`src/rtl/po2_pkg.sv`:
```
// po2_pkg: shared state, weight and fixed-point padding definitions for the power-of-two MAC scheduler
package po2_pkg;
  localparam int LOG2_BITS = 8;
  typedef enum logic [1:0] {IDLE, MUL, ACC, OUT} state_t;
  typedef struct packed {
    logic                 negative;
    logic [LOG2_BITS-1:0] log2;
  } weight_t;
  function automatic int pad_msb(input int w, input int i);
    return i + 0 * w;
  endfunction
  function automatic int pad_lsb(input int w, input int i);
    return w - i;
  endfunction
endpackage

```
`src/rtl/po2_shift_unit.sv`:
```
// po2_shift_unit: widens a Q(I) sample to Q(2I) in 2W bits, applies the weight sign and 2^-log2 scaling
module po2_shift_unit import po2_pkg::*; #(
  parameter int W = 16,
  parameter int I = 4
) (
  input  logic [W-1:0]   sample,
  input  weight_t        weight,
  output logic [2*W-1:0] prod
);
  localparam int N = 2 * W;
  localparam int PM = pad_msb(W, I);
  localparam int PL = pad_lsb(W, I);
  logic signed [N-1:0] ext, val, shr;
  always_comb begin
    ext = {{PM{sample[W-1]}}, sample, {PL{1'b0}}};
    val = weight.negative ? -ext : ext;
    shr = val >>> weight.log2;
    prod = (32'(weight.log2) >= N - 1) ? {N{val[N-1]}} : shr;
  end
endmodule

```
`src/rtl/po2_mac_scheduler.sv`:
```
// po2_mac_scheduler: K-tap dot product with power-of-two weights, one tap per three cycles
module po2_mac_scheduler import po2_pkg::*; #(
  parameter int W  = 16,
  parameter int I  = 4,
  parameter int K  = 4,
  parameter int LW = 5
) (
  input  logic                 clk,
  input  logic                 rst_n,
  input  logic [W-1:0]         in_data,
  input  logic                 in_valid,
  output logic                 in_ready,
  input  logic                 cfg_we,
  input  logic [$clog2(K)-1:0] cfg_addr,
  input  logic                 cfg_negative,
  input  logic [LW-1:0]        cfg_log2,
  output logic                 cfg_err,
  output logic [2*W-1:0]       out_data,
  output logic                 out_valid,
  input  logic                 out_ready
);
  localparam int AW = $clog2(K);
  state_t state, state_nx;
  logic [AW-1:0] tap;
  logic [W-1:0] sample;
  logic [2*W-1:0] acc, prod, prod_nx;
  weight_t weights [K];
  logic last, cfg_ok;
  assign last = 32'(tap) == K - 1;
  assign cfg_ok = state == IDLE && tap == '0 && 32'(cfg_addr) < K;
  assign in_ready = state == IDLE;
  assign out_valid = state == OUT;
  assign out_data = acc;
  po2_shift_unit #(.W(W), .I(I)) u_shift (
    .sample(sample),
    .weight(weights[tap]),
    .prod  (prod_nx)
  );
  always_ff @(posedge clk or negedge rst_n) begin
    if (!rst_n) state <= IDLE;
    else state <= state_nx;
  end
  always_comb begin
    state_nx = state;
    case (state)
      IDLE:    state_nx = in_valid ? MUL : IDLE;
      MUL:     state_nx = ACC;
      ACC:     state_nx = last ? OUT : IDLE;
      OUT:     state_nx = out_ready ? IDLE : OUT;
      default: state_nx = IDLE;
    endcase
  end
  // a same-edge weight write lands before MUL reads the table, so tap 0 sees it
  always_ff @(posedge clk or negedge rst_n) begin
    if (!rst_n) begin
      tap <= '0;
      acc <= '0;
      prod <= '0;
      sample <= '0;
      cfg_err <= 1'b0;
      for (int k = 0; k < K; k++) weights[k] <= '0;
    end else begin
      cfg_err <= cfg_we && !cfg_ok;
      if (cfg_we && cfg_ok) weights[cfg_addr] <= '{negative: cfg_negative, log2: LOG2_BITS'(cfg_log2)};
      if (in_valid && in_ready) sample <= in_data;
      if (state == MUL) prod <= prod_nx;
      if (state == ACC) begin
        acc <= acc + prod;
        if (!last) tap <= tap + AW'(1);
      end
      if (state == OUT && out_ready) begin
        acc <= '0;
        tap <= '0;
      end
    end
  end
endmodule

```
`config.mk`:
```
export PLATFORM = asap7
export DESIGN_NAME = po2_mac_scheduler
export DESIGN_NICKNAME = d
export VERILOG_FILES = /design/src/rtl/po2_pkg.sv /design/src/rtl/po2_shift_unit.sv /design/src/rtl/po2_mac_scheduler.sv
export SDC_FILE = /design/constraint.sdc
export NUM_CORES = 1
export LEC_CHECK = 0
export BUFFER_PORTS_ARGS = -buffer_cell BUFx2_ASAP7_75t_R
export CORE_UTILIZATION = 50
export CORNER = TC
export DETAILED_ROUTE_END_ITERATION = 7
export PLACE_DENSITY = 0.72
export SLEW_MARGIN = 20
export SYNTH_ARGS = -nofsm -noshare
export SYNTH_HDL_FRONTEND = slang
export SYNTH_SLANG_ARGS = --single-unit
```
`constraint.sdc`:
```
# times in ps, capacitances in fF
create_clock -name clk -period 360 [get_ports clk]
set_input_delay 0 -clock clk [delete_from_list [all_inputs] [get_ports clk]]
set_output_delay 0 -clock clk [all_outputs]
set_load 1 [all_outputs]
```
== Word-level counts from Yosys, hierarchy flattened ==
Index checks and enable logic that the tools add are counted.

* $lt $le $gt $ge: 4
* Add/subtract/negate cells: 3
* Shifts and indexed selects: 1
* Mux-type cells: 17
* Reductions and logical operators: 11
* Bitwise logic cells: 2
* Equal/unequal tests: 5

{| class="wikitable"
|+ Operator list
! operator !! number
|-
| 2-to-1 mux 32 bit || 4
|-
| bitwise mux 36 bit || 1
|-
| adder 32 bit || 1
|-
| negation 28 -> 32 bit || 1
|-
| >>> shifter 32 x 8 -> 32 bit || 1
|-
| 2-to-1 mux 9 bit || 3
|-
| binary-select mux 9 bit (select 2 bit) || 1
|-
| demux 9 bit (select 2 bit) || 1
|-
| 2-to-1 mux 2 bit || 5
|-
| >= comparator 8 x 5 -> 1 bit, second input constant || 1
|-
| one-hot mux 2 bit (4 select lines) || 1
|-
| == test 2 bit, second input constant || 3
|-
| >= comparator 3 bit, second input constant || 2
|-
| logical AND 1 bit || 6
|-
| inverter 2 -> 3 bit || 2
|-
| zero test 2 bit || 2
|-
| < comparator 3 x 1 -> 1 bit, second input constant || 1
|-
| adder 2 x 1 -> 2 bit, second input constant || 1
|-
| == test 2 x 1 -> 1 bit, second input constant || 1
|-
| inequality test 2 x 1 -> 1 bit, second input constant || 1
|-
| AND reduction 2 bit || 1
|-
| nonzero test 2 bit || 1
|-
| zero test 1 bit || 1
|-
| 2-to-1 mux 1 bit || 1
|}

* Output and inout bits: 35
* Register bits after elaboration: 121

== Longest topological paths before layout ==
Gate-level depths: netlist of run 1.

* Word-level depth: 7
* Gate-level depth with buffers: 11

== Hierarchy ==
A second synthesis of run 1 with hierarchy kept.

* Cells, all modules: 1167
* Area total of the unflattened synthesis: 147.550 um2

{| class="wikitable"
|+ By module, submodules not included
! module !! sequential area each (um2) !! cells an instance !! times used !! area an instance (um2)
|-
| po2_mac_scheduler || 41.320 || 806 || 1 || 109.656
|-
| po2_shift_unit || 0.000 || 361 || 1 || 37.893
|}

== Least setup slack after synthesis of run 1 ==
No wires, ideal clock.

* Path type: register to register
* Start point: reg tap[0]
* End point: reg prod[15]
* Setup time: 20.5 ps
* Stages on the path, launching flop included: 12
* Clock period less this slack: 413.5 ps
* Arrival: 393.0 ps
* Slack: -53.5 ps
* Cell sequence: DFFASRHQNx1 > INVx3 > BUFx6f > AOI211x1 > OA211x2 > BUFx6f > AO222x2 > OR4x1 > OA211x2 > NOR2x1 > AND4x1 > AO221x2

* Word-level cells in the longest chain between the ends: 7
* Elaborated cells on any way between the ends: 8

{| class="wikitable"
|+ RTL lines
! item !! RTL line !! source
|-
| start: declaration || po2_mac_scheduler.sv:24 || <nowiki>logic [AW-1:0] tap;</nowiki>
|-
| start signal: assignment || po2_mac_scheduler.sv:69 || <nowiki>if (!last) tap <= tap + AW'(1);</nowiki>
|-
| inverter 2 -> 3 bit (not written as such) (*) || po2_mac_scheduler.sv:36 || <nowiki>.weight(weights[tap]),</nowiki>
|-
| binary-select mux 9 bit (select 2 bit) (*) || po2_mac_scheduler.sv:36 ||
|-
| 2-to-1 mux 9 bit (not written as such) (*) (2 in a row) || po2_mac_scheduler.sv:36 ||
|-
| 2-to-1 mux 32 bit || po2_shift_unit.sv:16 || <nowiki>val = weight.negative ? -ext : ext;</nowiki>
|-
| >>> shifter 32 x 8 -> 32 bit || po2_shift_unit.sv:17 || <nowiki>shr = val >>> weight.log2;</nowiki>
|-
| 2-to-1 mux 32 bit (*) || po2_shift_unit.sv:18 || <nowiki>prod = (32'(weight.log2) >= N - 1) ? {N{val[N-1]}} : shr;</nowiki>
|-
| end signal: assignment || po2_mac_scheduler.sv:66 || <nowiki>if (state == MUL) prod <= prod_nx;</nowiki>
|-
| end: declaration || po2_mac_scheduler.sv:26 || <nowiki>logic [2*W-1:0] acc, prod, prod_nx;</nowiki>
|}

Every way passes the cells marked *; elsewhere a longest branch is shown, timed or not. The select of a mux whose other input is x is not followed.
A chain may end at the register's enable or synchronous reset.

== Worst setup path after layout of run 1 ==
* Start point: reg tap[0]
* End point: reg prod[5]

Same word-level chain as after synthesis.

==> results of run 1 <==
==> cell usage in the layout, fill, tap and decap left out, drive strengths merged, types with 31 or more instances in the layout <==
cell type and count:
BUF 413, AO21 117, DFFASRHQN 106, TIEHI 106, NOR2 84, INV 79
OA21 61, NAND2 59, OAI21 49, AND2 49, AND3 46, OR3 44
OA211 37, XOR2 37, MAJ 33, OR2 31
==> critical path, delay by kind of cell, from the launching register on <==
family | cells | cell delay, ps
flip-flops | 1 | 80
AND/OR/NAND/NOR | 4 | 111
AO/OA/AOI/OAI | 5 | 158
buffers and inverters | 2 | 53
==> registers in the layout, indices dropped and copies added (netlist names) <==
register and cells:
sample 16, out_data 32, prod 29, state 2, weights 24, cfg_err 1
tap 2
==> worst max path at each step <==
stage / startpoint / end / slack [ps] / depth (start not counted)
2_1_floorplan: tap[0]$_DFFE_PN0P_ / prod[5]$_DFFE_PN0P_ / -50 / 11
3_3_place_gp: tap[0]$_DFFE_PN0P_ / prod[5]$_DFFE_PN0P_ / -57 / 11
3_5_place_dp: tap[0]$_DFFE_PN0P_ / prod[5]$_DFFE_PN0P_ / -61 / 11
4_1_cts: tap[0]$_DFFE_PN0P_ / prod[22]$_DFFE_PN0P_ / -59 / 12
5_1_grt: tap[0]$_DFFE_PN0P_ / prod[5]$_DFFE_PN0P_ / -71 / 11
6_report: tap[0]$_DFFE_PN0P_ / prod[5]$_DFFE_PN0P_ / -63 / 11
==> area by class of cell <==
| type | instances | area share, % |
|---|---|---|
| tap | 124 | 2.00 |
| clock buffer | 13 | 0.872 |
| inverter | 77 | 1.91 |
| clock inverter | 3 | 0.299 |
| tie | 106 | 2.57 |
| multi-input combinational | 836 | 51.3 |
| sequential | 106 | 22.3 |
| timing repair buffer | 400 | 18.8 |
==> logic make-up after synthesis <==
group           Yosys count
buf+inv                 160
simple gates            365
flops                   106
fa+ha+maj                34
xor+xnor                 52
compound gates          384
other cells               1
==> metal layers <==
metal	up-vias	track usage, %
M7	-	0
M6	0	0
M5	0	1.81
M4	44	2.03
M3	678	25.5
M2	6711	26.2
M1	4689	-
==> metrics by stage <==
step                      TNS, ps  std cells
after detailed placement    -1800       1504
after global placement      -1695       1504
after global routing        -2279       1665
final                       -1887       1665
after CTS                   -1782       1657
after floorplan              -701       1207
==> timing repair <==
action,4_1_cts,5_1_grt
resized for setup,17,11
hold endpoints to repair,80,4
setup buffers,20,5
pin swaps,55,40
hold buffers,116,3
gates cloned,2,0
setup endpoints to repair,49,51
==> flow_summary_export.csv, run 1 <==
group,metric,value,unit
route,first_pass_iters,6,
setup_path,worstPathRequired,413,ps
timing,clock_skew,6.67,ps
timing,finalHoldViolations,0,
timing,tightest_slew,178,ps
floorplanning,die_w,18.8,microns
placement,place_area,166,sq um
logic_synthesis,synth-async-reset-ratio,100,%
placement,post-dp-hpwl,2540,microns
logic_synthesis,yosysSeqAreaShare,28.3,%
route,via_count,12122,
min_path,hold-path-cell-count,6,
floorplanning,io_pins,64,
route,drc_errors,0,
logic_synthesis,synth_xor_area_share,5.88,%
setup_path,r2r_start,"tap[0]$_DFFE_PN0P_",
route,wl_per_cell,2.02,microns
logic_synthesis,synth_top_area_share,28.3,%
placement,dp_slack,-61.2,ps
timing,slew_viol_final,0,
finish,fillers,1519,
timing,clock.fmax,2.36,GHz
logic_synthesis,synth_common_cells,"AO21x1, DFFASRHQNx1, NOR2x1, INVx1, BUFx2",
logic_synthesis,ys.warnings.count,1,
clock_tree,clk_pin_slew,34,ps
route,dr_wl_m4,295,microns
finish,regArea,40.2,sq um
route,antenna_left,0,
finish,nets,1566,
logic_synthesis,syn_inst,1102,
clock_tree,clkLatencyLatePin,71,ps
logic_synthesis,synthFlopType,"DFFASRHQNx1",
placement,gp_congestion,0.593,
min_path,hold_path_class,"in2reg",
finish,stdcell_area,181,sq um
setup_path,critPathMaxFanout,6,
logic_synthesis,synth-simple-area-share,23.9,%
setup_path,r2r_cells,11,
setup_path,reg2reg_to,"prod[5]$_DFFE_PN0P_",
finish,layout-area-overhead-vs-synth,27.2,%
run,maxCapViolCount,0,
min_path,min_to,"sample[12]$_DFFE_PN0P_",
status,failed_checks,"setup timing",
grt,track_usage,11.5,%
route,via_per_inst,7.28,
setup_path,critPathMaxStageDelay,80,ps
floorplanning,die_area,355,sq um
clock_tree,cts_root_buf,"BUFx4",
setup_path,slowest_stage,"DFFASRHQNx1",
finish,utilization,64.2,%
finish,diodes,0,
timing,fin_crit_sh,117,%
logic_synthesis,synth_compound_area_share,31.6,%
logic_synthesis,synth.avg_cell_area,0.129,sq um
clock_tree,cts_sinks,106,
logic_synthesis,syn-cell-area,142,sq um
status,status,"finished with violations",
logic_synthesis,synth_most_common_cell,"AO21x1",
floorplanning,rows,62,
floorplanning,die_h,18.8,microns
clock_tree,cts-buffers-inserted,9,
grt,grt_max_degree,37,
setup_path,rrSetupSlack,-63,ps
setup_path,arrival,475,ps
route,wl_m3,1790,microns
timing,setup_slack,-62.9,ps
timing,slew_headroom,44.5,%
route,routed_wl,3360,microns
logic_synthesis,synth_fa_ha_area_share,3.20,%
setup_path,path_cells,"BUFx6f > AND2x4 > AO211x2 > BUFx6f > AO32x1 > AND3x1 > OR4x1 > OR3x1 > OA211x2 > OA211x2 > AOI211x1",
timing,rsz0062_at_grt,"true",
grt,grt_pass1_wl,5430,microns
floorplanning,initial_core_util,50.5,%
grt,grt-ovfl-total,0,
clock_tree,cts.path.max_buffers,2,
clock_tree,cts_tree,"built",
logic_synthesis,ys_top_cells_by_area,"DFFASRHQNx1, AO21x1, NOR2x1",
timing,hold_ws,10.7,ps
timing,fin_crit,423,ps
finish,drive_gt1_share,47.2,%
finish,multi_input_area,92.7,sq um
logic_synthesis,yosysTopAreaCell,"DFFASRHQNx1",
logic_synthesis,synth_comb_area_leader,"compound AO/OA/AOI/OAI gates",
logic_synthesis,ys_types,47,
placement,port_buffers,63,
clock_tree,htreeDepth,3,
floorplanning,coreArea,281,sq um
logic_synthesis,yosys_register_bits,106,
timing,setup_viol_count_final,48,
route,m2_length,1220,microns
grt,grt_pass1_vias,11083,
setup_path,crit_type,"reg2reg",
setup_path,critPathCaptureType,"register",
route,first_iter_violations,280,
min_path,min_from,"in_data[12]",
setup_path,start_kind,"register",
route,top_layer,"M5",
Power of run 1 is not shown: default switching activity piles up to over one toggle a cycle in this logic, so the estimate is an artifact.
==> run 2: changes to the inputs <==
- CTS_BUF_LIST: not set -> BUFx16f_ASAP7_75t_R
==> run 2 against run 1 <==
- the run still ends with setup timing unresolved
- non-clock buffer count is 63 lower
- critical path depth stayed put
- utilization is 1.2 points lower
- flip-flop and latch count stayed put
- die area stayed put
- clock skew is 0.95 ps lower
- cell area is 1.8% lower
- first-iteration DRC count is 2.1% higher
- routed wire length is 2.4% lower
- register-to-register slack hardly changed
- sequential share of layout area is 0.41 points higher
- critical path type unchanged
- highest routed layer unchanged
==> flow_summary_export.csv, run 2 (synthesis gave the netlist of run 1 again) <==
group,metric,value,unit
route,antenna_left,0,
setup_path,rrSetupSlack,-64,ps
setup_path,worstPathRequired,389,ps
grt,grt-ovfl-total,0,
status,status,"finished with violations",
placement,gp_congestion,0.593,
timing,slew_headroom,43.6,%
finish,mostFrequentLayoutCell,"BUFx3",
setup_path,crit_path_end,"prod[5]$_DFFE_PN0P_",
timing,hold_ws,3.13,ps
setup_path,critPathMaxStageDelay,75,ps
setup_path,crit_type,"reg2reg",
finish,largest_reg_flops,32,
setup_path,crit_cells,11,
min_path,hold_path_class,"in2reg",
setup_path,critPathCaptureType,"register",
timing,slew_viol_final,0,
timing,setup_viol_count_final,48,
clock_tree,cts_root_buf,"BUFx16f",
route,wl_per_cell,2.05,microns
finish,utilization,63.1,%
finish,nets,1503,
setup_path,path_cells,"BUFx6f > AND2x4 > AO211x2 > BUFx6f > AO32x1 > AND3x1 > OR4x1 > OR3x1 > OA211x2 > OA211x2 > AOI211x1",
route,via_count,11793,
timing,rsz0062_at_grt,"true",
route,routed_wl,3280,microns
clock_tree,cts-buffers-inserted,9,
clock_tree,cts_sinks,106,
min_path,min_from,"in_data[11]",
setup_path,arrival,453,ps
setup_path,critPathMaxFanout,6,
floorplanning,rows,62,
timing,setup_slack,-64.3,ps
setup_path,critPathBufInv,2,
floorplanning,die_w,18.8,microns
grt,grt_max_degree,37,
grt,track_usage,11.3,%
clock_tree,htreeDepth,3,
finish,drive_gt1_share,44.8,%
finish,diodes,0,
setup_path,r2r_cells,11,
finish,multi_input_area,92.6,sq um
setup_path,slowest_stage,"DFFASRHQNx1",
timing,clock_skew,5.72,ps
grt,grt_pass1_vias,10757,
route,first_pass_iters,4,
clock_tree,clk_pin_slew,15,ps
timing,clock.fmax,2.36,GHz
floorplanning,initial_core_util,50.5,%
placement,post-dp-hpwl,2540,microns
placement,dp.cells,1504,
floorplanning,die_area,355,sq um
placement,port_buffers,63,
status,failed_checks,"setup timing",
floorplanning,coreArea,281,sq um
clock_tree,cts.path.max_buffers,2,
clock_tree,cts_tree,"built",
min_path,hold-path-cell-count,4,
floorplanning,die_h,18.8,microns
setup_path,reg2reg_to,"prod[5]$_DFFE_PN0P_",
timing,fin_crit_sh,118,%
finish,regArea,40.2,sq um
timing,tightest_slew,181,ps
finish,layout-area-overhead-vs-synth,24.9,%
route,drc_errors,0,
grt,grt_pass1_wl,5310,microns
finish,fillers,1512,
setup_path,start_kind,"register",
finish,mostFrequentLayoutCells,"BUFx3, BUFx2, AO21x1",
clock_tree,clkLatencyLatePin,52,ps
setup_path,critPathLaunch,"tap[0]$_DFFE_PN0P_",
route,via_per_inst,7.36,
floorplanning,io_pins,64,
timing,fin_crit,424,ps
timing,finalHoldViolations,0,
setup_path,cp_top_family,"compound AO/OA/AOI/OAI gates",
run,maxCapViolCount,0,
route,first_iter_violations,286,
setup_path,r2r_start,"tap[0]$_DFFE_PN0P_",
finish,fin_cells,1602,
[run 2: metal layers]
layer  vias to the layer above  wire length (microns)  global-route usage [%]  share of wire, %
M1                        4563                      -                       -                 -
M2                        6528                   1220                    25.8                37
M4                          49                    281                    2.14               8.6
M6                           0                      0                       0                 0
M3                         653                   1740                    24.9                53
M7                           -                      0                       0                 0
M5                           0                     40                    1.56               1.2
[run 2: what timing repair did]
item | in CTS | in global routing
hold buffers | 55 | 0
setup endpoints to repair | 49 | 48
pin swaps | 45 | 48
setup buffers | 19 | 6
endpoints found under the hold margin | 80 | 0
resized for setup | 15 | 6
cloned | 2 | 1
[run 2: stage by stage]
| step | worst slack [ps] | TNS (ps) | cell area, sq um |
|---|---|---|---|
| after floorplan | -49.5 | -701 | 147 |
| after global placement | -56.6 | -1695 | 166 |
| after detailed placement | -61.2 | -1800 | 166 |
| after CTS | -60.0 | -1712 | 176 |
| after global routing | -70.9 | -2174 | 177 |
| final | -64.3 | -1767 | 177 |
[run 2: worst min path at each step]
| stage | end | slack (ps) |
|---|---|---|
| final | sample[11]$_DFFE_PN0P_ | 3 |
| after global routing | sample[11]$_DFFE_PN0P_ | 1 |
| after global placement | state[1]$_DFF_PN0_ | 18 |
| after CTS | sample[9]$_DFFE_PN0P_ | 0.2 |
| after floorplan | cfg_err$_DFF_PN0_ | -21 |
| after detailed placement | state[1]$_DFF_PN0_ | 18 |
[run 2: layout make-up]
class / count / area share (%)
multi-input combinational: 836 / 52.2
sequential: 106 / 22.7
timing repair buffer: 337 / 16.5
tie: 106 / 2.62
tap: 124 / 2.04
inverter: 77 / 1.93
clock buffer: 9 / 1.63
clock inverter: 7 / 0.428
[run 2: worst register-to-register path: stages (launching register included)]
cell and delay [ps]:
DFFASRHQNx1 75, BUFx6f 29, AND2x4 18, AO211x2 33
BUFx6f 24, AO32x1 37, AND3x1 23, OR4x1 42
OR3x1 31, OA211x2 41, OA211x2 35, AOI211x1 14
Power of run 2 is left out for the same reason.
==> run 3: changes to the inputs <==
- TNS_END_PERCENT: not set -> 50
==> run 3 against run 2 <==
- the flow still finishes with violations (setup timing)
- clock skew shrank 0.14 ps
- clock-buffer cell count unchanged
- first-iteration DRC count up 7.0%
- critical path depth shrank 1
- global-route usage decreased by 0.27 points
- worst hold slack better by 0.12 ps
- flip-flop and latch count stayed put
- via count shrank 0.97%
- worst setup slack improved by 24 ps
- non-clock buffer count up 1
- utilization down 0.052 points
- cell area hardly changed
==> flow_summary_export.csv, run 3 (synthesis gave the netlist of run 1 again) <==
group,metric,value,unit
setup_path,path_cells,"BUFx3 > AND2x4 > AO211x2 > OA211x2 > AO222x2 > OR4x1 > OA211x2 > NOR2x1 > AND4x1 > AO221x2",
route,first_pass_iters,4,
timing,clock.fmax,2.50,GHz
setup_path,critPathBufInv,1,
setup_path,crit_type,"reg2reg",
clock_tree,cts.path.max_buffers,2,
clock_tree,clk_pin_slew,15,ps
timing,setup_viol_count_final,47,
route,first_iter_violations,306,
timing,slew_viol_final,0,
status,failed_checks,"setup timing",
clock_tree,clkLatencyLatePin,52,ps
route,antenna_left,0,
timing,finalHoldViolations,0,
min_path,hold_path_class,"in2reg",
setup_path,arrival,432,ps
placement,port_buffers,63,
finish,drive_gt1_share,44.5,%
setup_path,start_kind,"register",
floorplanning,initial_core_util,50.5,%
finish,diodes,0,
grt,grt-ovfl-total,0,
clock_tree,htreeDepth,3,
grt,track_usage,11.0,%
timing,setup_slack,-40.7,ps
clock_tree,cts-buffers-inserted,9,
run,maxCapViolCount,0,
finish,largest_reg_flops,32,
timing,clock_skew,5.58,ps
clock_tree,cts_sinks,106,
setup_path,slowest_stage,"DFFASRHQNx1",
grt,grt_pass1_wl,5190,microns
floorplanning,die_w,18.8,microns
setup_path,cp_top_family,"compound AO/OA/AOI/OAI gates",
floorplanning,io_pins,64,
clock_tree,cts_tree,"built",
setup_path,critPathMaxStageDelay,61,ps
timing,fin_crit_sh,111,%
timing,tightest_slew,161,ps
placement,gp_congestion,0.589,
timing,rsz0062_at_grt,"true",
route,via_per_inst,7.29,
floorplanning,coreArea,281,sq um
finish,mostFrequentLayoutCells,"BUFx3, BUFx2, AO21x1",
finish,nets,1504,
route,via_count,11679,
status,status,"finished with violations",
route,routed_wl,3250,microns
floorplanning,die_h,18.8,microns
timing,fin_crit,401,ps
setup_path,critPathCaptureType,"register",
setup_path,cp_common_cell,"OA211x2",
route,wl_per_cell,2.02,microns
clock_tree,cts_root_buf,"BUFx16f",
grt,grt_max_degree,85,
grt,grt_pass1_vias,10744,
setup_path,worstPathRequired,391,ps
finish,layout-area-overhead-vs-synth,24.8,%
finish,stdcell_area,177,sq um
route,drc_errors,0,
placement,post-dp-hpwl,2520,microns
floorplanning,die_area,355,sq um
setup_path,critPathMaxFanout,5,
finish,mostFrequentLayoutCell,"BUFx3",
timing,hold_ws,3.24,ps
timing,slew_headroom,49.6,%
placement,place_area,167,sq um
floorplanning,rows,62,
-- run 3: final cells by class --
class / instances / area [sq um]
clock buffers: 9 / 2.89
inverters: 77 / 3.44
fillers: 1524 / 104
flip-flops and latches: 106 / 40.2
tie cells: 106 / 4.64
clock inverters: 7 / 1.05
repair buffers: 338 / 29.2
multi-input cells: 836 / 92.2
well taps: 124 / 3.62
-- run 3: path summary, 6_finish.rpt --
kind                                            from                       end  slack [ps]  cells after the start
worst max register to register    tap[0]$_DFFE_PN0P_      prod[15]$_DFFE_PN0P_         -41                     10
max in group asynchronous                      rst_n  out_data[15]$_DFFE_PN0P_         298                      4
min in group asynchronous                      rst_n   weights[26]$_DFFE_PN0P_           9                      4
worst max-delay path              tap[0]$_DFFE_PN0P_      prod[15]$_DFFE_PN0P_         -41                     10
worst min register to register  prod[20]$_DFFE_PN0P_      prod[20]$_DFFE_PN0P_          70                      1
worst min-delay path                          cfg_we         cfg_err$_DFF_PN0_           3                      5
-- run 3: through the flow --
step | setup slack [ps] | util (%) | cells | TNS [ps]
2_1_floorplan | -49.5 | - | 1207 | -719
3_3_place_gp | -55.6 | 59.4 | 1511 | -1637
3_5_place_dp | -59.5 | 59.4 | 1511 | -1791
4_1_cts | -40.2 | 62.9 | 1599 | -1214
5_1_grt | -53.5 | 63.0 | 1603 | -1754
6_report | -40.7 | 63.0 | 1603 | -1220
-- run 3: worst reg2reg max path, stage by stage (launching register included) --
cell         delay [ps]
DFFASRHQNx1          61
BUFx3                28
AND2x4               21
AO211x2              30
OA211x2              50
AO222x2              51
OR4x1                34
OA211x2              37
NOR2x1               16
AND4x1               32
AO221x2              22
-- run 3: routing by layer --
metal  global-route usage, %  share of wire, %  vias to the layer above  wire length, microns
M7                         0                 0                        -                     0
M6                         0                 0                        0                     0
M5                      1.57               1.3                        0                    41
M4                      1.96               8.5                       43                   276
M3                      24.7                54                      616                  1740
M2                      24.7                37                     6457                  1190
M1                         -                 -                     4563                     -
-- run 3: what timing repair did --
action	CTS	global route
endpoints found under the hold margin	66	0
setup buffers	10	3
resized for setup	16	4
cloned	1	1
pin swaps	50	9
hold buffers	61	0
setup endpoints to repair	49	48
Power of run 3 is left out for the same reason.
